Note: the PDK is modified. The flow below ran on ASAP7 with modified .lib files, in which the cells' delays, pin capacitances and power were randomly rescaled. The results are therefore not those of the original ASAP7. The other PDK files (.lef, .gds, wire RC) are unchanged.

### config.mk
export PLATFORM = asap7
export DESIGN_NAME = gfsk_modulator
export DESIGN_NICKNAME = d
export VERILOG_FILES = /design/src/rtl/gfsk_modulator.sv
export SDC_FILE = /design/constraint.sdc
export NUM_CORES = 1
export LEC_CHECK = 0
export BUFFER_PORTS_ARGS = -buffer_cell BUFx2_ASAP7_75t_R
export CAP_MARGIN = 20
export CELL_PAD_IN_SITES_DETAIL_PLACEMENT = 1
export CELL_PAD_IN_SITES_GLOBAL_PLACEMENT = 1
export CORE_ASPECT_RATIO = 1.4
export CORE_UTILIZATION = 49
export CORNER = WC
export CTS_BUF_LIST = BUFx4_ASAP7_75t_R BUFx8_ASAP7_75t_R BUFx16f_ASAP7_75t_R
export CTS_CLUSTER_DIAMETER = 25
export DETAILED_ROUTE_END_ITERATION = 10
export GPL_TIMING_DRIVEN = 0
export PLACE_DENSITY = 0.95
export SLEW_MARGIN = 20
export SYNTH_ARGS = -nofsm -noshare
export SYNTH_HDL_FRONTEND = slang
export SYNTH_SLANG_ARGS = --single-unit
export TNS_END_PERCENT = 10
export WC_NLDM_LIB_FILES = /design/modified/asap7sc7p5t_AO_RVT_SS_nldm_211120.lib /design/modified/asap7sc7p5t_INVBUF_RVT_SS_nldm_220122.lib /design/modified/asap7sc7p5t_OA_RVT_SS_nldm_211120.lib /design/modified/asap7sc7p5t_SIMPLE_RVT_SS_nldm_211120.lib /design/modified/asap7sc7p5t_SEQ_RVT_SS_nldm_220123.lib
### constraint.sdc
# times in ps, capacitances in fF
create_clock -name clk -period 2960 [get_ports clk]
set_input_delay 296 -clock clk [delete_from_list [all_inputs] [get_ports clk]]
set_output_delay 296 -clock clk [all_outputs]
set_load 1 [all_outputs]
### src/rtl/gfsk_modulator.sv
// GFSK modulator: bytes in over valid/ready, LSB-first NRZ symbols, 3-tap Gaussian
// shaping at SPS samples/symbol, continuous-phase output. IQ outputs with GFSK_MODULATOR_IQ_EN.
module gfsk_modulator #(
  parameter int SPS = 8,
  parameter int DEV = 4096
) (
  input  logic               clk,
  input  logic               rst_n,
  input  logic               sample_en,
  input  logic [7:0]         tx_data,
  input  logic               tx_valid,
  input  logic               tx_last,
  output logic               tx_ready,
  output logic signed [15:0] mod_freq,
  output logic [15:0]        mod_phase,
  output logic               mod_valid,
  output logic               tx_busy,
  output logic               underrun
`ifdef GFSK_MODULATOR_IQ_EN
  ,
  output logic signed [7:0]  mod_i,
  output logic signed [7:0]  mod_q
`endif
);

  localparam int CW = $clog2(SPS);
  localparam logic [CW-1:0] LAST_SAMP = CW'(SPS - 1);
  localparam logic signed [15:0] DEV_W = 16'(DEV);

  typedef enum logic [1:0] {
    IDLE  = 2'd0,
    SHIFT = 2'd1,
    TAIL  = 2'd2
  } state_t;

  state_t state, state_next;

  // Handshake: a byte transfers on any clock edge where tx_valid && tx_ready.
  // tx_ready only reflects an empty holding register; it never depends on tx_valid.
  logic [7:0] hold_data;
  logic       hold_last;
  logic       hold_valid;

  logic [7:0]          shift_byte;
  logic                shift_last;
  logic [2:0]          bit_idx;
  logic [CW-1:0]       samp_cnt;
  logic                tail_idx;
  logic signed [1:0]   s_old, s_mid, s_new;

  logic                strobe, sym_start, sym_wrap;
  logic                byte_end, tail_end;
  logic                load_idle, load_next, starve;
  logic signed [1:0]   push_sym;
  logic signed [1:0]   o_n, m_n, n_n;
  logic signed [15:0]  tap_sum;
  logic signed [15:0]  shaped;
  logic [15:0]         phase_next;

  function automatic logic signed [15:0] ext(input logic signed [1:0] v);
    return {{14{v[1]}}, v};
  endfunction

  assign tx_ready  = rst_n & ~hold_valid;
  assign strobe    = sample_en && (state != IDLE);
  assign sym_start = (samp_cnt == '0);
  assign sym_wrap  = (samp_cnt == LAST_SAMP);
  assign byte_end  = (state == SHIFT) && strobe && sym_wrap && (bit_idx == 3'd7);
  assign tail_end  = (state == TAIL) && strobe && sym_wrap && tail_idx;
  assign load_idle = (state == IDLE) && hold_valid;
  assign load_next = byte_end && !shift_last && hold_valid;
  assign starve    = byte_end && !shift_last && !hold_valid;

  // Symbol line after this strobe; the emitted sample uses the freshly pushed symbol.
  always_comb begin
    push_sym = 2'sd0;
    if (state == SHIFT) push_sym = shift_byte[bit_idx] ? 2'sd1 : -2'sd1;
    o_n = s_old;
    m_n = s_mid;
    n_n = s_new;
    if (strobe && sym_start) begin
      o_n = s_mid;
      m_n = s_new;
      n_n = push_sym;
    end
    tap_sum    = ext(o_n) + (ext(m_n) <<< 1) + ext(n_n);
    shaped     = (tap_sum * DEV_W) >>> 2;
    phase_next = mod_phase + shaped;
  end

  always_comb begin
    state_next = state;
    case (state)
      IDLE:  if (hold_valid) state_next = SHIFT;
      SHIFT: if (byte_end) state_next = (shift_last || !hold_valid) ? TAIL : SHIFT;
      TAIL:  if (tail_end) state_next = IDLE;
      default: state_next = IDLE;
    endcase
  end

  always_ff @(posedge clk or negedge rst_n) begin
    if (!rst_n) state <= IDLE;
    else        state <= state_next;
  end

  always_ff @(posedge clk or negedge rst_n) begin
    if (!rst_n) begin
      hold_data  <= '0;
      hold_last  <= 1'b0;
      hold_valid <= 1'b0;
    end else if (load_idle || load_next) begin
      hold_valid <= 1'b0;
    end else if (tx_valid && tx_ready) begin
      hold_data  <= tx_data;
      hold_last  <= tx_last;
      hold_valid <= 1'b1;
    end
  end

  always_ff @(posedge clk or negedge rst_n) begin
    if (!rst_n) begin
      shift_byte <= '0;
      shift_last <= 1'b0;
      bit_idx    <= '0;
      samp_cnt   <= '0;
      tail_idx   <= 1'b0;
      s_old      <= '0;
      s_mid      <= '0;
      s_new      <= '0;
    end else begin
      if (load_idle || load_next) begin
        shift_byte <= hold_data;
        shift_last <= hold_last;
      end
      if (load_idle) begin
        bit_idx  <= '0;
        samp_cnt <= '0;
        s_old    <= '0;
        s_mid    <= '0;
        s_new    <= '0;
      end else if (strobe) begin
        samp_cnt <= sym_wrap ? '0 : samp_cnt + CW'(1);
        s_old    <= o_n;
        s_mid    <= m_n;
        s_new    <= n_n;
        if (state == SHIFT && sym_wrap) bit_idx <= bit_idx + 3'd1;
      end
      // tail_idx selects the second of the two zero-symbol tail periods
      if (state != TAIL)            tail_idx <= 1'b0;
      else if (strobe && sym_wrap)  tail_idx <= 1'b1;
    end
  end

  always_ff @(posedge clk or negedge rst_n) begin
    if (!rst_n) begin
      mod_freq  <= '0;
      mod_phase <= '0;
      mod_valid <= 1'b0;
      tx_busy   <= 1'b0;
      underrun  <= 1'b0;
    end else begin
      mod_valid <= strobe;
      tx_busy   <= (state_next != IDLE);
      underrun  <= starve;
      if (strobe) begin
        mod_freq  <= shaped;
        mod_phase <= phase_next;
      end else if (state == IDLE) begin
        mod_freq  <= '0;
      end
    end
  end

`ifdef GFSK_MODULATOR_IQ_EN
  // First quadrant of round(127*sin(2*pi*k/256)), k = 0..63; k = 64 folds to 127.
  localparam logic [6:0] SINE_ROM [64] = '{
    7'd0,   7'd3,   7'd6,   7'd9,   7'd12,  7'd16,  7'd19,  7'd22,
    7'd25,  7'd28,  7'd31,  7'd34,  7'd37,  7'd40,  7'd43,  7'd46,
    7'd49,  7'd51,  7'd54,  7'd57,  7'd60,  7'd63,  7'd65,  7'd68,
    7'd71,  7'd73,  7'd76,  7'd78,  7'd81,  7'd83,  7'd85,  7'd88,
    7'd90,  7'd92,  7'd94,  7'd96,  7'd98,  7'd100, 7'd102, 7'd104,
    7'd106, 7'd107, 7'd109, 7'd111, 7'd112, 7'd113, 7'd115, 7'd116,
    7'd117, 7'd118, 7'd120, 7'd121, 7'd122, 7'd122, 7'd123, 7'd124,
    7'd125, 7'd125, 7'd126, 7'd126, 7'd126, 7'd127, 7'd127, 7'd127
  };

  function automatic logic signed [7:0] sine(input logic [7:0] p);
    logic [6:0] k;
    logic [6:0] mag;
    k   = p[6] ? (7'd64 - {1'b0, p[5:0]}) : {1'b0, p[5:0]};
    mag = k[6] ? 7'd127 : SINE_ROM[k[5:0]];
    return p[7] ? -$signed({1'b0, mag}) : $signed({1'b0, mag});
  endfunction

  always_ff @(posedge clk or negedge rst_n) begin
    if (!rst_n) begin
      mod_i <= '0;
      mod_q <= '0;
    end else if (strobe) begin
      mod_i <= sine(phase_next[15:8] + 8'd64);
      mod_q <= sine(phase_next[15:8]);
    end
  end
`endif

endmodule
### asap7_excerpts/config.mk
# From asap7/config.mk (excerpt)
# The design's config.mk overrides what is set with ?=.
export DONT_USE_CELLS          = *x1p*_ASAP7* *xp*_ASAP7*
export DONT_USE_CELLS          += SDF* ICG*
export IO_PLACER_H             ?= M4
export IO_PLACER_V             ?= M5
export MIN_ROUTING_LAYER       ?= M2
export MIN_CLK_ROUTING_LAYER   ?= M4
export MAX_ROUTING_LAYER       ?= M7
### asap7_excerpts/tech.lef
# From asap7/lef/asap7_tech_1x_201209.lef (excerpt)
LAYER M1
  TYPE ROUTING ;
  DIRECTION VERTICAL ;
  PITCH 0.036 ;
  WIDTH 0.018 ;
END M1
LAYER M2
  TYPE ROUTING ;
  DIRECTION HORIZONTAL ;
  WIDTH 0.018 ;
  PITCH 0.045 0.036 ;
END M2
LAYER M3
  TYPE ROUTING ;
  DIRECTION VERTICAL ;
  PITCH 0.036 ;
  WIDTH 0.018 ;
END M3
LAYER M4
  TYPE ROUTING ;
  DIRECTION HORIZONTAL ;
  PITCH 0.048 ;
  WIDTH 0.024 ;
END M4
LAYER M5
  TYPE ROUTING ;
  DIRECTION VERTICAL ;
  PITCH 0.048 ;
  WIDTH 0.024 ;
END M5
LAYER M6
  TYPE ROUTING ;
  DIRECTION HORIZONTAL ;
  PITCH 0.064 ;
  WIDTH 0.032 ;
END M6
LAYER M7
  TYPE ROUTING ;
  DIRECTION VERTICAL ;
  PITCH 0.064 ;
  WIDTH 0.032 ;
  TYPE ROUTING ;
  DIRECTION VERTICAL ;
END M7
# From asap7/lef/asap7sc7p5t_28_R_1x_220121a.lef (excerpt)
SITE asap7sc7p5t
  CLASS CORE ;
  SIZE 0.054 BY 0.270 ;
END asap7sc7p5t
### asap7_excerpts/setRC.tcl
# From asap7/setRC.tcl (excerpt)
# Resistance in kohm and capacitance in fF, per um of wire. Final timing uses extracted values instead.
set_layer_rc -layer M2 -resistance 4.62311E-02 -capacitance 1.84542E-01
set_layer_rc -layer M3 -resistance 3.63251E-02 -capacitance 1.53955E-01
set_layer_rc -layer M4 -resistance 2.03083E-02 -capacitance 1.89434E-01
set_layer_rc -layer M5 -resistance 1.93005E-02 -capacitance 1.71593E-01
set_layer_rc -layer M6 -resistance 1.18619E-02 -capacitance 1.76146E-01
set_layer_rc -layer M7 -resistance 1.25311E-02 -capacitance 1.47030E-01
set_wire_rc -signal -resistance 3.23151E-02 -capacitance 1.73323E-01
set_wire_rc -clock -resistance 5.13971E-02 -capacitance 1.44549E-01
### asap7_excerpts/modified/cells.lib
/* Modified .lib (not the original ASAP7 values) */
/* An excerpt, not the whole library; the values are the modified ones that the flow read. It holds,
   for a selection of cell families, the type with the most total area after synthesis of the first
   run. Some cells of the worst setup path after layout of the first run are included. Delay tables
   are given for some arcs of that path, cut to the rows and columns near its slews and loads. Where
   several tables fit an arc's edges, the slowest sets its delay; tables that set no delay on this
   path are left out. The other tables are samples, cut to their first index points. All files have
   the units and conditions of the first. Everything else is left out. */
/* /design/modified/asap7sc7p5t_AO_RVT_SS_nldm_211120.lib (modified) */
library (asap7sc7p5t_AO_RVT_SS_nldm_211120) {
  delay_model : table_lookup;
  capacitive_load_unit (1,ff);
  leakage_power_unit : "1pW";
  time_unit : "1ps";
  voltage_unit : "1V";
  nom_voltage : 0.63;
  lu_table_template (delay_template_7x7_x1) {
    variable_1 : input_net_transition;
    variable_2 : total_output_net_capacitance;
  }
  power_lut_template (power_template_7x7_x1) {
    variable_1 : input_transition_time;
    variable_2 : total_output_net_capacitance;
  }
  cell (AO21x1_ASAP7_75t_R) {
    area : 0.08748;
    leakage_power () {
      value : 2457.18;
    }
    pin (Y) {
      direction : output;
      function : "(A1 * A2) + (B)";
      internal_power () {
        related_pin : "B";
        when : "(!A1 * !A2)";
        rise_power (power_template_7x7_x1) {
          index_1 ("5, 10");
          index_2 ("0.72, 1.44, 2.88");
          values ( \
            "0.0627512, 0.0648098, 0.066383", \
            "0.0609335, 0.0630717, 0.0647936" \
          );
        }
      }
    }
    pin (A1) {
      direction : input;
      capacitance : 0.663713;
      rise_capacitance : 0.663713;
      fall_capacitance : 0.654107;
    }
    pin (A2) {
      direction : input;
      capacitance : 0.681445;
      rise_capacitance : 0.681138;
      fall_capacitance : 0.681445;
    }
    pin (B) {
      direction : input;
      capacitance : 0.682592;
      rise_capacitance : 0.67769;
      fall_capacitance : 0.682592;
    }
  }
  cell (AOI22x1_ASAP7_75t_R) {
    area : 0.1458;
    pin (Y) {
      direction : output;
      function : "(!A1 * !B1) + (!A1 * !B2) + (!A2 * !B1) + (!A2 * !B2)";
      timing () {
        related_pin : "B1";
        timing_sense : negative_unate;
        timing_type : combinational;
        when : "(!A1 * A2 * B2)";
        cell_rise (delay_template_7x7_x1) {
          index_1 ("20, 40, 80");
          index_2 ("1.44, 2.88, 5.76");
          values ( \
            "32.1475, 43.148, 65.1205", \
            "38.2394, 49.3031, 71.2418", \
            "47.1599, 60.415, 83.5859" \
          );
        }
      }
    }
    pin (A1) {
      direction : input;
      capacitance : 1.27408;
      rise_capacitance : 1.27408;
      fall_capacitance : 1.25719;
    }
    pin (A2) {
      direction : input;
      capacitance : 1.4475;
      rise_capacitance : 1.4475;
      fall_capacitance : 1.44692;
    }
    pin (B1) {
      direction : input;
      capacitance : 1.16246;
      rise_capacitance : 1.16246;
      fall_capacitance : 1.15874;
    }
    pin (B2) {
      direction : input;
      capacitance : 1.33947;
      rise_capacitance : 1.32707;
      fall_capacitance : 1.33947;
    }
  }
}
/* /design/modified/asap7sc7p5t_INVBUF_RVT_SS_nldm_220122.lib (modified) */
library (asap7sc7p5t_INVBUF_RVT_SS_nldm_211120) {
  lu_table_template (delay_template_7x7_x1) {
    variable_1 : input_net_transition;
    variable_2 : total_output_net_capacitance;
  }
  power_lut_template (power_template_7x7_x1) {
    variable_1 : input_transition_time;
    variable_2 : total_output_net_capacitance;
  }
  cell (BUFx2_ASAP7_75t_R) {
    area : 0.0729;
    leakage_power () {
      value : 3545.49;
    }
    pin (Y) {
      direction : output;
      function : "A";
      timing () {
        related_pin : "A";
        timing_sense : positive_unate;
        timing_type : combinational;
        cell_rise (delay_template_7x7_x1) {
          index_1 ("5, 10, 20");
          index_2 ("1.44, 2.88");
          values ( \
            "27.336, 33.2694", \
            "29.4607, 35.4207", \
            "33.4846, 39.3908" \
          );
        }
      }
      internal_power () {
        related_pin : "A";
        rise_power (power_template_7x7_x1) {
          index_1 ("5, 10, 20");
          index_2 ("1.44, 2.88, 5.76");
          values ( \
            "0.115025, 0.120264, 0.124364", \
            "0.113434, 0.118498, 0.122642", \
            "0.109936, 0.114227, 0.118601" \
          );
        }
      }
    }
    pin (A) {
      direction : input;
      capacitance : 0.471045;
      rise_capacitance : 0.471045;
      fall_capacitance : 0.470929;
    }
  }
  cell (INVx1_ASAP7_75t_R) {
    area : 0.04374;
    leakage_power () {
      value : 1096.09;
    }
    pin (Y) {
      direction : output;
      function : "!A";
      timing () {
        related_pin : "A";
        timing_sense : negative_unate;
        timing_type : combinational;
        cell_fall (delay_template_7x7_x1) {
          index_1 ("80, 160, 320");
          index_2 ("1.44, 2.88, 5.76, 11.52");
          values ( \
            "37.4157, 51.0722, 71.159, 103.656", \
            "50.889, 69.7072, 98.2198, 138.962", \
            "69.0199, 95.4602, 135.292, 192.971" \
          );
        }
      }
    }
    pin (A) {
      direction : input;
      capacitance : 0.526677;
      rise_capacitance : 0.526677;
      fall_capacitance : 0.526082;
    }
  }
}
/* /design/modified/asap7sc7p5t_OA_RVT_SS_nldm_211120.lib (modified) */
library (asap7sc7p5t_OA_RVT_SS_nldm_211120) {
  lu_table_template (delay_template_7x7_x1) {
    variable_1 : input_net_transition;
    variable_2 : total_output_net_capacitance;
  }
  cell (OA211x2_ASAP7_75t_R) {
    area : 0.11664;
    pin (Y) {
      direction : output;
      function : "(A1 * B * C) + (A2 * B * C)";
      timing () {
        related_pin : "B";
        timing_sense : positive_unate;
        timing_type : combinational;
        when : "(A1 * A2 * C)";
        cell_fall (delay_template_7x7_x1) {
          index_1 ("5, 10, 20");
          index_2 ("1.44, 2.88, 5.76");
          values ( \
            "90.6017, 101.279, 118.102", \
            "93.5145, 104.222, 121.047", \
            "99.023, 109.726, 126.525" \
          );
        }
      }
    }
    pin (A1) {
      direction : input;
      capacitance : 0.615424;
      rise_capacitance : 0.612073;
      fall_capacitance : 0.615424;
    }
    pin (A2) {
      direction : input;
      capacitance : 0.654708;
      rise_capacitance : 0.654708;
      fall_capacitance : 0.654096;
    }
    pin (B) {
      direction : input;
      capacitance : 0.496321;
      rise_capacitance : 0.496321;
      fall_capacitance : 0.489512;
    }
    pin (C) {
      direction : input;
      capacitance : 0.510212;
      rise_capacitance : 0.510212;
      fall_capacitance : 0.500846;
    }
  }
  cell (OA21x2_ASAP7_75t_R) {
    area : 0.10206;
    leakage_power () {
      value : 7162.6;
    }
    pin (Y) {
      direction : output;
      function : "(A1 * B) + (A2 * B)";
    }
    pin (A1) {
      direction : input;
      capacitance : 0.697687;
      rise_capacitance : 0.69133;
      fall_capacitance : 0.697687;
    }
    pin (A2) {
      direction : input;
      capacitance : 0.738377;
      rise_capacitance : 0.738377;
      fall_capacitance : 0.737317;
    }
    pin (B) {
      direction : input;
      capacitance : 0.722987;
      rise_capacitance : 0.722987;
      fall_capacitance : 0.714744;
    }
  }
}
/* /design/modified/asap7sc7p5t_SIMPLE_RVT_SS_nldm_211120.lib (modified) */
library (asap7sc7p5t_SIMPLE_RVT_SS_nldm_211120) {
  lu_table_template (delay_template_7x7_x1) {
    variable_1 : input_net_transition;
    variable_2 : total_output_net_capacitance;
  }
  cell (AND2x2_ASAP7_75t_R) {
    area : 0.08748;
    leakage_power () {
      value : 3974.89;
    }
    pin (Y) {
      direction : output;
      function : "(A * B)";
      timing () {
        related_pin : "A";
        timing_sense : positive_unate;
        timing_type : combinational;
        cell_rise (delay_template_7x7_x1) {
          index_1 ("5, 10, 20");
          index_2 ("1.44, 2.88, 5.76");
          values ( \
            "33.9979, 40.8149, 52.8216", \
            "35.7112, 42.5248, 54.5399", \
            "38.8585, 45.6509, 57.6623" \
          );
        }
      }
    }
    pin (A) {
      direction : input;
      capacitance : 0.50567;
      rise_capacitance : 0.50567;
      fall_capacitance : 0.493984;
    }
    pin (B) {
      direction : input;
      capacitance : 0.554138;
      rise_capacitance : 0.553573;
      fall_capacitance : 0.554138;
    }
  }
  cell (FAx1_ASAP7_75t_R) {
    area : 0.20412;
    leakage_power () {
      value : 4914.66;
    }
    pin (CON) {
      direction : output;
      function : "(!A * !B) + (!A * !CI) + (!B * !CI)";
    }
    pin (SN) {
      direction : output;
      function : "(A * B * !CI) + (A * !B * CI) + (!A * B * CI) + (!A * !B * !CI)";
      timing () {
        related_pin : "CON";
        timing_sense : negative_unate;
        timing_type : combinational_fall;
        when : "(A * B * !CI)";
        cell_fall (delay_template_7x7_x1) {
          index_1 ("80, 160");
          index_2 ("1.44, 2.88, 5.76");
          values ( \
            "48.2121, 64.0177, 88.8421", \
            "64.6083, 86.4065, 119.519" \
          );
        }
      }
    }
    pin (A) {
      direction : input;
      capacitance : 2.2531;
      rise_capacitance : 2.2531;
      fall_capacitance : 2.24868;
    }
    pin (B) {
      direction : input;
      capacitance : 2.46529;
      rise_capacitance : 2.46393;
      fall_capacitance : 2.46529;
    }
    pin (CI) {
      direction : input;
      capacitance : 1.87077;
      rise_capacitance : 1.86461;
      fall_capacitance : 1.87077;
    }
  }
  cell (NAND2x1_ASAP7_75t_R) {
    area : 0.08748;
    leakage_power () {
      value : 1499.25;
    }
    pin (Y) {
      direction : output;
      function : "(!A) + (!B)";
      timing () {
        related_pin : "A";
        timing_sense : negative_unate;
        timing_type : combinational;
        cell_rise (delay_template_7x7_x1) {
          index_1 ("5, 10, 20");
          index_2 ("0.72, 1.44, 2.88");
          values ( \
            "19.927, 26.2456, 38.6165", \
            "22.1158, 28.4886, 40.9109", \
            "26.8253, 33.1595, 45.5821" \
          );
        }
      }
    }
    pin (A) {
      direction : input;
      capacitance : 0.850907;
      rise_capacitance : 0.850907;
      fall_capacitance : 0.821026;
    }
    pin (B) {
      direction : input;
      capacitance : 0.850488;
      rise_capacitance : 0.850404;
      fall_capacitance : 0.850488;
    }
  }
  cell (NOR2x1_ASAP7_75t_R) {
    area : 0.08748;
    leakage_power () {
      value : 2880.89;
    }
    pin (Y) {
      direction : output;
      function : "(!A * !B)";
    }
    pin (A) {
      direction : input;
      capacitance : 0.911999;
      rise_capacitance : 0.885699;
      fall_capacitance : 0.911999;
    }
    pin (B) {
      direction : input;
      capacitance : 0.926984;
      rise_capacitance : 0.926984;
      fall_capacitance : 0.925313;
    }
  }
  cell (NOR3x1_ASAP7_75t_R) {
    area : 0.16038;
    pin (Y) {
      direction : output;
      function : "(!A * !B * !C)";
      timing () {
        related_pin : "C";
        timing_sense : negative_unate;
        timing_type : combinational;
        cell_rise (delay_template_7x7_x1) {
          index_1 ("20, 40, 80");
          index_2 ("0.72, 1.44, 2.88");
          values ( \
            "35.4461, 43.0888, 58.1097", \
            "41.2719, 49.6182, 65.0299", \
            "47.8017, 57.5382, 75.1149" \
          );
        }
      }
    }
    pin (A) {
      direction : input;
      capacitance : 1.19955;
      rise_capacitance : 1.19955;
      fall_capacitance : 1.19499;
    }
    pin (B) {
      direction : input;
      capacitance : 1.16279;
      rise_capacitance : 1.12793;
      fall_capacitance : 1.16279;
    }
    pin (C) {
      direction : input;
      capacitance : 1.11902;
      rise_capacitance : 1.07733;
      fall_capacitance : 1.11902;
    }
  }
  cell (OR2x2_ASAP7_75t_R) {
    area : 0.08748;
    pin (Y) {
      direction : output;
      function : "(A) + (B)";
      timing () {
        related_pin : "A";
        timing_sense : positive_unate;
        timing_type : combinational;
        cell_fall (delay_template_7x7_x1) {
          index_1 ("80, 160");
          index_2 ("1.44, 2.88, 5.76");
          values ( \
            "61.4827, 67.9602, 78.3531", \
            "73.6613, 80.4348, 91.4794" \
          );
        }
      }
    }
    pin (A) {
      direction : input;
      capacitance : 0.567641;
      rise_capacitance : 0.557572;
      fall_capacitance : 0.567641;
    }
    pin (B) {
      direction : input;
      capacitance : 0.584185;
      rise_capacitance : 0.584185;
      fall_capacitance : 0.582978;
    }
  }
  cell (OR3x1_ASAP7_75t_R) {
    area : 0.08748;
    leakage_power () {
      value : 1778.58;
    }
    pin (Y) {
      direction : output;
      function : "(A) + (B) + (C)";
    }
    pin (A) {
      direction : input;
      capacitance : 0.659015;
      rise_capacitance : 0.659015;
      fall_capacitance : 0.658127;
    }
    pin (B) {
      direction : input;
      capacitance : 0.613084;
      rise_capacitance : 0.605171;
      fall_capacitance : 0.613084;
    }
    pin (C) {
      direction : input;
      capacitance : 0.613709;
      rise_capacitance : 0.602988;
      fall_capacitance : 0.613709;
    }
  }
  cell (TIEHIx1_ASAP7_75t_R) {
    area : 0.04374;
    leakage_power () {
      value : 2.93415;
    }
    pin (H) {
      direction : output;
      function : "1";
    }
  }
  cell (XNOR2x2_ASAP7_75t_R) {
    area : 0.16038;
    leakage_power () {
      value : 8035.9;
    }
    pin (Y) {
      direction : output;
      function : "(A * B) + (!A * !B)";
    }
    pin (A) {
      direction : input;
      capacitance : 0.866103;
      rise_capacitance : 0.865322;
      fall_capacitance : 0.866103;
    }
    pin (B) {
      direction : input;
      capacitance : 0.824439;
      rise_capacitance : 0.824439;
      fall_capacitance : 0.742702;
    }
  }
  cell (XOR2x2_ASAP7_75t_R) {
    area : 0.16038;
    pin (Y) {
      direction : output;
      function : "(A * !B) + (!A * B)";
      timing () {
        related_pin : "A";
        timing_sense : negative_unate;
        timing_type : combinational;
        when : "B";
        cell_rise (delay_template_7x7_x1) {
          index_1 ("80, 160, 320");
          index_2 ("1.44, 2.88, 5.76");
          values ( \
            "115.581, 125.81, 143.552", \
            "136.911, 147.155, 164.826", \
            "166.116, 176.47, 194.205" \
          );
        }
      }
    }
    pin (A) {
      direction : input;
      capacitance : 0.813365;
      rise_capacitance : 0.752167;
      fall_capacitance : 0.813365;
    }
    pin (B) {
      direction : input;
      capacitance : 0.86511;
      rise_capacitance : 0.86511;
      fall_capacitance : 0.857426;
    }
  }
}
/* /design/modified/asap7sc7p5t_SEQ_RVT_SS_nldm_220123.lib (modified) */
library (asap7sc7p5t_SEQ_RVT_SS_nldm_220123) {
  lu_table_template (delay_template_7x7) {
    variable_1 : input_net_transition;
    variable_2 : total_output_net_capacitance;
  }
  power_lut_template (passive_power_template_7x1) {
    variable_1 : input_transition_time;
  }
  cell (DFFASRHQNx1_ASAP7_75t_R) {
    area : 0.37908;
    leakage_power () {
      value : 10851.9;
    }
    pin (QN) {
      direction : output;
      function : "IQN";
      timing () {
        related_pin : "CLK";
        timing_sense : non_unate;
        timing_type : rising_edge;
        cell_fall (delay_template_7x7) {
          index_1 ("40, 80, 160");
          index_2 ("1.44, 2.88, 5.76");
          values ( \
            "196.097, 223.386, 262.806", \
            "217.317, 244.608, 284.068", \
            "247.394, 274.675, 314.141" \
          );
        }
      }
    }
    pin (CLK) {
      direction : input;
      capacitance : 0.438322;
      rise_capacitance : 0.438322;
      fall_capacitance : 0.43773;
      internal_power () {
        when : "(!D * !RESETN * !SETN * !QN)";
        rise_power (passive_power_template_7x1) {
          index_1 ("5, 10, 20");
          values ( \
            "0.214391, 0.212803, 0.210288" \
          );
        }
      }
    }
    pin (D) {
      direction : input;
      capacitance : 0.533089;
      rise_capacitance : 0.533089;
      fall_capacitance : 0.52691;
    }
    pin (RESETN) {
      direction : input;
      capacitance : 0.711065;
      rise_capacitance : 0.711065;
      fall_capacitance : 0.708077;
    }
    pin (SETN) {
      direction : input;
      capacitance : 1.03667;
      rise_capacitance : 1.03667;
      fall_capacitance : 1.03616;
    }
    ff (IQN,IQNN) {
      clear : "!SETN";
      clocked_on : "CLK";
      next_state : "!D";
      preset : "!RESETN";
    }
  }
}
(results with the modified .lib)
# The excerpt's cells in the synthesized netlist of the first run
[synth_cell_usage]
columns = ["cell_type", "n", "area_um2"]
rows = [
  ["DFFASRHQNx1", 47, 17.817],
  ["BUFx2", 28, 2.041],
  ["AO21x1", 20, 1.750],
  ["NAND2x1", 18, 1.575],
  ["AND2x2", 15, 1.312],
  ["INVx1", 30, 1.312],
  ["NOR2x1", 13, 1.137],
  ["OA21x2", 11, 1.123],
  ["OA211x2", 9, 1.050],
  ["FAx1", 5, 1.021],
  ["OR3x1", 10, 0.875],
  ["XNOR2x2", 5, 0.802],
  ["OR2x2", 4, 0.350],
  ["NOR3x1", 1, 0.160],
  ["XOR2x2", 1, 0.160],
  ["AOI22x1", 1, 0.146],
  ["TIEHIx1", 1, 0.044],
  ["other types (20)", 57, 7.130],
  ["total", 276, 39.803],
]

# Worst setup path after layout of the first run, arc by arc
# Loads are pin plus wire capacitance. Wire resistance can move a delay away from a plain table lookup.
[layout_launch]
path_kind = "register -> register"
launch_clk_at_ps = 93.4
[layout_arcs]
columns = ["cell_type", "pins", "edges", "input_wire_delay_ps", "in_slew_ps", "fanout", "output_load_fF", "cell_delay_ps"]
rows = [
  ["DFFASRHQNx1", "CLK->QN", "rise->fall", 0.0, 43.1, 6, 4.49, 246.7],
  ["OR2x2", "A->Y", "fall->fall", 0.5, 151.0, 3, 3.85, 82.6],
  ["AO211x2", "B->Y", "fall->fall", 0.3, 40.0, 1, 0.53, 48.6],
  ["OA211x2", "B->Y", "fall->fall", 0.0, 16.5, 2, 1.83, 99.9],
  ["AOI22x1", "B1->Y", "fall->rise", 0.3, 45.2, 5, 4.84, 65.6],
  ["INVx1", "A->Y", "rise->fall", 0.1, 109.5, 2, 3.08, 59.5],
  ["FAx1", "A->CON", "fall->rise", 0.2, 66.1, 1, 2.30, 78.5],
  ["FAx1", "CON->SN", "rise->fall", 0.0, 118.4, 2, 1.69, 59.3],
  ["XOR2x2", "A->Y", "fall->rise", 0.1, 102.7, 2, 3.69, 136.7],
  ["FAx1", "B->CON", "rise->fall", 0.3, 64.1, 1, 2.62, 70.7],
  ["FAx1", "B->CON", "fall->rise", 0.2, 94.1, 2, 1.75, 84.2],
  ["INVx1", "A->Y", "rise->fall", 0.2, 114.7, 2, 3.23, 61.9],
  ["FAx1", "B->CON", "fall->rise", 0.2, 69.5, 4, 3.35, 100.8],
  ["NOR2x1", "B->Y", "rise->fall", 0.1, 165.0, 2, 1.73, 84.5],
  ["OA21x2", "A2->Y", "fall->fall", 0.2, 88.3, 1, 0.65, 95.0],
  ["OR3x1", "B->Y", "fall->fall", 0.0, 28.3, 1, 1.31, 61.3],
  ["NOR3x1", "C->Y", "fall->rise", 0.1, 30.2, 1, 0.78, 39.1],
]
[layout_path_end]
t_arrival_ps = 1571.2
required_ps = 2996.9
path_slack_ps = 1425.7

(results with the modified .lib)
==> out/qor.yml, run 1 <==
worst_setup_path:
  worst_setup_path_end_kind: "register"
  rr_worst_depth: 15
  critical_path_buf_inv_count: 2
  timing.critical_path.cells: "OR2x2 -> AO211x2 -> OA211x2 -> AOI22x1 -> INVx1 -> FAx1 -> XOR2x2 -> FAx1 -> FAx1 -> INVx1 -> FAx1 -> NOR2x1 -> OA21x2 -> OR3x1 -> NOR3x1"
  crit_path_frequent_cell: "FAx1_ASAP7_75t_R"
  critical_path_depth: 15
  worst_path_max_stage_delay_ps: 247
  critical_path_arrival_ps: 1571
  critPathTopFamily: "adder cells"
  start_kind: "register"
  setup.worst_path.class: "reg2reg"
  required_ps: 2997
  cp_max_fo: 6
  cpMaxStageDelayCell: "DFFASRHQNx1_ASAP7_75t_R"
power_and_ir_drop:
  power.density_cell_area_nw_per_um2: 1660
  static-leakage-power_nw: 982
  power.ir.vdd_worst_uv: 445
sta:
  final-setup-viol-count: 0
  totalNegativeSetupSlack_ps: 0
  slew_violations: 0
  maxClockFrequency_ghz: 0.652
  min_cycle_time_layout_ps: 1534
  rsz0062_at_grt: "no"
  worst_slew_pin_slew_ps: 168
  final-hold-violation-count: 0
  post-route-period-util_pct: 51.8
  slew_headroom_pct: 47.4
  setup_slack_ps: 1426
  fin_worst_skew_ps: 6.28
synth:
  netlist.area_leader.share_pct: 44.8
  yosys.cell_types.count: 37
  postSynthCellCount: 276
  synth_most_common_cell: "DFFASRHQNx1_ASAP7_75t_R"
  synth-warning-count: 1
  synth_top_cells_by_area: "DFFASRHQNx1_ASAP7_75t_R, BUFx2_ASAP7_75t_R, AO21x1_ASAP7_75t_R, NAND2x1_ASAP7_75t_R, AND2x2_ASAP7_75t_R"
  synth_largest_area_cell: "DFFASRHQNx1_ASAP7_75t_R"
  total_of_flip_flops_plus_latches_after_synthesis: 47
  synth_seq_area_share_pct: 44.8
  syn_area_um2: 39.8
  async_flop_share_pct: 100
  per_instance_average_area_after_synthesis_um2: 0.144
  synthTopCellsByCount: "DFFASRHQNx1_ASAP7_75t_R, INVx1_ASAP7_75t_R, BUFx2_ASAP7_75t_R"
  synth_top_flop_cell: "DFFASRHQNx1_ASAP7_75t_R"
layout:
  fin_nets: 396
  post-route-util_pct: 60.4
  drive_above_1_share_pct: 33.9
  instances_no_fill: 456
  final_cell_area_um2: 48.1
  areaGrowthSynthToFinish_pct: 20.8
  insertedDiodeCount: 0
die:
  initial_core_util_pct: 50.0
  die_h_um: 12.7
  die_span_x_um: 9.62
  core_area_um2: 79.6
  die_area_um2: 122
  core.rowCount: 39
  design.portCount: 49
drt:
  route.antenna.remaining_nets: 0
  routed_wirelength_um: 726
  detail_route.drc_violations: 0
  detail_route.first_pass.iterations: 4
  m2_wirelength_um: 216
  vias_per_std_cell: 5.66
  m4RoutedLength_um: 57
  post_drt_wl_per_cell_um: 1.59
  drt_iter0_markers: 90
  m3RoutedLength_um: 427
  route.vias.total: 2583
placement:
  dpl.hpwl_um: 595
  gpl.final_weighted_congestion: 0.559
  io_buffer_count: 28
  pre_cts_ws_ps: 1404
  placed_area_um2: 47.4
  dpl.cell_count: 449
worst_hold_path:
  timing.hold.worst.class: "in2async"
global_routing:
  grt_first_pass_wirelength_um: 1220
  grt_start_max_net_pins: 23
  overflow: 0
  grt_pass1_vias: 2751
  groute.usage.overall_pct: 7.89
run_status:
  run_status: "complete, no violations"
clock_tree:
  clock-sinks: 47
  cts_tree: "done"
  cts_inserted_buffers: 5
  cts-hold-fix-buffers: 0
  cts.root.buffer_cell: "BUFx4_ASAP7_75t_R"
  cts.repair.resized: 0
  htreeDepth: 2
  number_of_buffers_added_for_setup_after_cts: 0
  cts_buffer_depth: 2
  clk_latency_ps: 95
  clk_pin_slew_ps: 45
flow_run:
  timing.max_cap.violations: 0
==> per-stage QoR <==
stage | total power [mW] | hold WS (ps)
final | 0.0798 | 150
after floorplan | 0.0663 | 160
after CTS | 0.0802 | 150
after detailed placement | 0.0731 | 165
after global routing | 0.0831 | 146
after global placement | 0.0714 | 164
==> layout by cell type, fill, tap and decap left out, types with 11 or more instances in the layout <==
cell type,synthesis,layout
BUFx2_ASAP7_75t_R,28,55
AO21x1_ASAP7_75t_R,20,20
AND2x2_ASAP7_75t_R,15,15
NOR2x1_ASAP7_75t_R,13,13
INVx1_ASAP7_75t_R,30,30
TIEHIx1_ASAP7_75t_R,1,47
OA21x2_ASAP7_75t_R,11,11
NAND2x1_ASAP7_75t_R,18,18
TIELOx1_ASAP7_75t_R,1,20
DFFASRHQNx1_ASAP7_75t_R,47,47
==> area by class of cell <==
type                            instances  area [um2]
Buffer                                 36        3.18
Clock buffer                            6       0.612
Clock inverter                          1      0.0875
Fill cell                             596        31.5
Inverter                               32        1.43
Multi-Input combinational cell        159        17.3
Sequential cell                        47        17.8
Tap cell                               78        2.27
Tie cell                               67        2.93
Timing Repair Buffer                   30        2.46
==> kinds of logic (layout without fill, tap and decap cells) <==
logic type | count (synthesis) | in the layout | share of synthesized area [%]
buffers and inverters | 68 | 105 | 11.6
AND/OR/NAND/NOR | 78 | 78 | 18.1
other | 2 | 67 | 0.220
flip-flops | 47 | 47 | 44.8
AO/OA/AOI/OAI | 69 | 69 | 20.0
XOR/XNOR | 7 | 7 | 2.86
adder cells (fa/ha/maj) | 5 | 5 | 2.56
==> layer usage <==
metal / part of all wire (%) / global-route usage [%]
M3: 59 / 19.1
M4: 7.9 / 2.73
M6: 0 / 0
M5: 3.3 / 2.49
M7: 0 / 0
M2: 30 / 13.6
==> flip-flops by register name, summed over array words and instances, names as in the netlist <==
register / cells
mod_valid: 1
s_new: 2
shift_byte: 8
shift_last: 1
hold_valid: 1
underrun: 1
bit_idx: 3
tail_idx: 1
state: 2
hold_last: 1
s_old: 2
tx_busy: 1
mod_freq: 4
mod_phase: 6
hold_data: 8
samp_cnt: 3
s_mid: 2
==> power by group <==
part	total, mW	internal, mW	switching [mW]
combinational	0.0436	0.0194	0.0236
sequential	0.0291	0.0233	0.00544
clock	0.00720	0.00254	0.00464
total	0.0798	0.0452	0.0336
==> final timing paths <==
path	slack, ps	to	start
max	1426	mod_phase[14]	bit_idx[1]
max reg2reg	1426	mod_phase[14]	bit_idx[1]
min reg2reg	164	shift_byte[7]	hold_data[7]
min	150	mod_phase[14]	rst_n
min in group clk	164	shift_byte[7]	hold_data[7]
max in group asynchronous	2694	hold_last	rst_n
==> worst reg2reg max path, stage delays in order, from the launching register on <==
cell and delay (ps):
DFFASRHQNx1_ASAP7_75t_R 247, OR2x2_ASAP7_75t_R 83, AO211x2_ASAP7_75t_R 49, OA211x2_ASAP7_75t_R 100
AOI22x1_ASAP7_75t_R 66, INVx1_ASAP7_75t_R 60, FAx1_ASAP7_75t_R 138, XOR2x2_ASAP7_75t_R 137
FAx1_ASAP7_75t_R 71, FAx1_ASAP7_75t_R 84, INVx1_ASAP7_75t_R 62, FAx1_ASAP7_75t_R 101
NOR2x1_ASAP7_75t_R 85, OA21x2_ASAP7_75t_R 95, OR3x1_ASAP7_75t_R 61, NOR3x1_ASAP7_75t_R 39
Note: power is estimated with default switching activity, not from simulation.
==> run 2: changes to the inputs <==
CORE_UTILIZATION = 46   (was 49)
PLACE_DENSITY = 0.92   (was 0.95)
clock period = 1550 ps   (was 2960 ps; I/O delays follow)
(results with the modified .lib)
==> run 2 against run 1 <==
  * Core utilization is 2.6 points lower
  * Die area grew 5.3%
  * Via count rose by 0.12%
  * Combinational power grew 92%
  * Sequential power rose by 88%
  * Critical path depth is the same
  * Clock skew grew 0.057 ps
  * Sequential share of layout area is 0.60 points lower
  * Register-to-register slack got worse by 1400 ps
  * First-iteration DRC count down 51%
  * Final cell count grew 1.5%
==> out/qor.yml, run 2 (synthesis results as in run 1) <==
worst_setup_path:
  timing.critical_path.cells: "OR2x2 -> AO211x2 -> OA211x2 -> AOI22x1 -> INVx1 -> FAx1 -> XOR2x2 -> FAx1 -> FAx1 -> INVx1 -> FAx1 -> NOR2x1 -> OA21x2 -> OR3x1 -> NOR3x1"
  start_kind: "register"
  required_ps: 1584  # -1413 ps
  rr_worst_depth: 15  # unchanged
  crit_path_frequent_cell: "FAx1_ASAP7_75t_R"
  worst_path_max_stage_delay_ps: 220  # -27 ps
  critical_path_buf_inv_count: 2  # unchanged
  worst_setup_path_end_kind: "register"
  cp_max_fo: 5  # -1
  rr_endpoint: "mod_phase[14]"
  worst-r2r-setup-slack_ps: 50  # -1375 ps
  critical_path_arrival_ps: 1534  # -38 ps
  cpMaxStageDelayCell: "DFFASRHQNx1_ASAP7_75t_R"
  setup.worst_path.start: "bit_idx[2]"
  critPathTopFamily: "adder cells"
  worstReg2RegStart: "bit_idx[2]"
  setup.worst_path.class: "reg2reg"
global_routing:
  overflow: 0  # unchanged
  groute.usage.overall_pct: 7.32  # -0.57 points
  grt_pass1_vias: 2659  # -3.3%
  grt_start_max_net_pins: 24  # +4.3%
  grt_first_pass_wirelength_um: 1210  # -1.4%
clock_tree:
  cts_buffer_depth: 2  # unchanged
  clk_latency_ps: 95  # about the same
  cts_inserted_buffers: 5  # unchanged
  cts.root.buffer_cell: "BUFx4_ASAP7_75t_R"
  cts.repair.resized: 0  # unchanged
  cts_tree: "done"
  clk_pin_slew_ps: 46  # about the same
  htreeDepth: 2  # unchanged
  clock-sinks: 47  # unchanged
drt:
  routed_wirelength_um: 717  # -1.2%
  post_drt_wl_per_cell_um: 1.55  # -2.7%
  drt_iter0_markers: 44  # -51%
  detail_route.drc_violations: 0  # unchanged
  detail_route.first_pass.iterations: 3  # -1
  vias_per_std_cell: 5.59  # -1.4%
  route.antenna.remaining_nets: 0  # unchanged
  route.vias.total: 2586  # +0.12%
layout:
  insertedDiodeCount: 0  # unchanged
  fin_nets: 400  # +1.0%
  layout_common_cells: "BUFx2_ASAP7_75t_R, DFFASRHQNx1_ASAP7_75t_R, TIEHIx1_ASAP7_75t_R"
  areaGrowthSynthToFinish_pct: 22.8
  final_cell_area_um2: 48.9  # +1.6%
  layout.cells.most_common: "BUFx2_ASAP7_75t_R"
  drive_above_1_share_pct: 34.7  # +0.86 points
  biggestRegsByFlops: "hold_data x8, shift_byte x8, mod_phase x6"
sta:
  fin_worst_skew_ps: 6.34  # +0.0571 ps
  worst_slew_pin_slew_ps: 167  # -1.66 ps
  final-hold-violation-count: 0  # unchanged
  slew_headroom_pct: 47.9  # +0.52 points
  min_cycle_time_layout_ps: 1500  # -34.6 ps
  final-setup-viol-count: 0  # unchanged
  totalNegativeSetupSlack_ps: 0  # unchanged
  finalHoldWorstSlack_ps: 32.0  # -118 ps
  slew_violations: 0  # unchanged
  post-route-period-util_pct: 96.8  # +45 points
  maxClockFrequency_ghz: 0.667  # +2.3%
placement:
  placed_area_um2: 47.5  # +0.31%
  io_buffer_count: 28  # unchanged
  gpl.final_weighted_congestion: 0.539  # -3.6%
  dpl.hpwl_um: 582  # -2.2%
die:
  core_area_um2: 84.6  # +6.2%
  die_span_x_um: 9.86  # +2.5%
  die_area_um2: 128  # +5.3%
  design.portCount: 49  # unchanged
  core.rowCount: 40  # +2.6%
  initial_core_util_pct: 47.1  # -2.9 points
  die_h_um: 13.0  # +2.7%
power_and_ir_drop:
  static-leakage-power_nw: 1010  # +2.7%
  power.ir.vdd_worst_uv: 788  # +77%
  power.density_cell_area_nw_per_um2: 3170  # +91%
worst_hold_path:
  timing.hold.worst.class: "in2async"
run_status:
  run_status: "complete, no violations"
flow_run:
  timing.max_cap.violations: 0  # unchanged
[run 2: repair_timing]
action,4_1_cts,5_1_grt
setup buffers,0,3
endpoints found under the setup margin,0,1
hold endpoints to repair,0,2
hold buffers,0,1
[run 2: worst max-delay path by stage]
stage	cells past startpoint	endpoint
2_1_floorplan	15	mod_phase[14]
5_1_grt	15	mod_phase[14]
6_report	15	mod_phase[14]
3_5_place_dp	14	mod_phase[14]
4_1_cts	14	mod_phase[14]
3_3_place_gp	15	mod_phase[14]
[run 2: routing by layer]
metal / GRT usage, % / wire length, um / part of all wire (%) / vias up
M1: - / - / - / 1014
M2: 12.0 / 215 / 30 / 1451
M3: 18.2 / 429 / 60 / 97
M4: 2.78 / 51 / 7.1 / 24
M5: 2.19 / 20 / 2.8 / 0
M6: 0 / 0 / 0 / 0
M7: 0 / 0 / 0 / -
[run 2: stage by stage]
| stage | worst slack [ps] | utilization [%] | std cells | power, mW |
|---|---|---|---|---|
| 2_1_floorplan | 123 | - | 341 | 0.126 |
| 3_3_place_gp | 50.8 | 55.6 | 449 | 0.135 |
| 3_5_place_dp | 23.0 | 56.2 | 451 | 0.138 |
| 4_1_cts | 14.5 | 57.4 | 459 | 0.155 |
| 5_1_grt | -5.30 | 57.8 | 463 | 0.162 |
| 6_report | 50.3 | 57.8 | 463 | 0.155 |
[run 2: worst register-to-register path, delay by kind of cell, from the launching register on]
kind	cells	stage delay, ps
and+or+nand+nor	4	263
DFF	1	220
xor gates and xnor gates	1	134
adders and majority gates	4	396
AOI/OAI and AO/OA	4	308
buffers and inverters	2	120
[run 2: area by class of cell]
cell class | instances | area (um2)
buffer | 36 | 3.18
clock buffer | 7 | 0.933
clock inverter | 1 | 0.0729
fill | 644 | 35.7
inverter | 32 | 1.43
multi-input combinational | 159 | 17.3
sequential | 47 | 17.8
tap | 80 | 2.33
tie | 67 | 2.93
timing repair buffer | 34 | 2.89
[run 2: power breakdown]
| part | switching (mW) | internal (mW) |
|---|---|---|
| clock network | 0.00898 | 0.00764 |
| logic | 0.0452 | 0.0379 |
| registers | 0.00987 | 0.0445 |
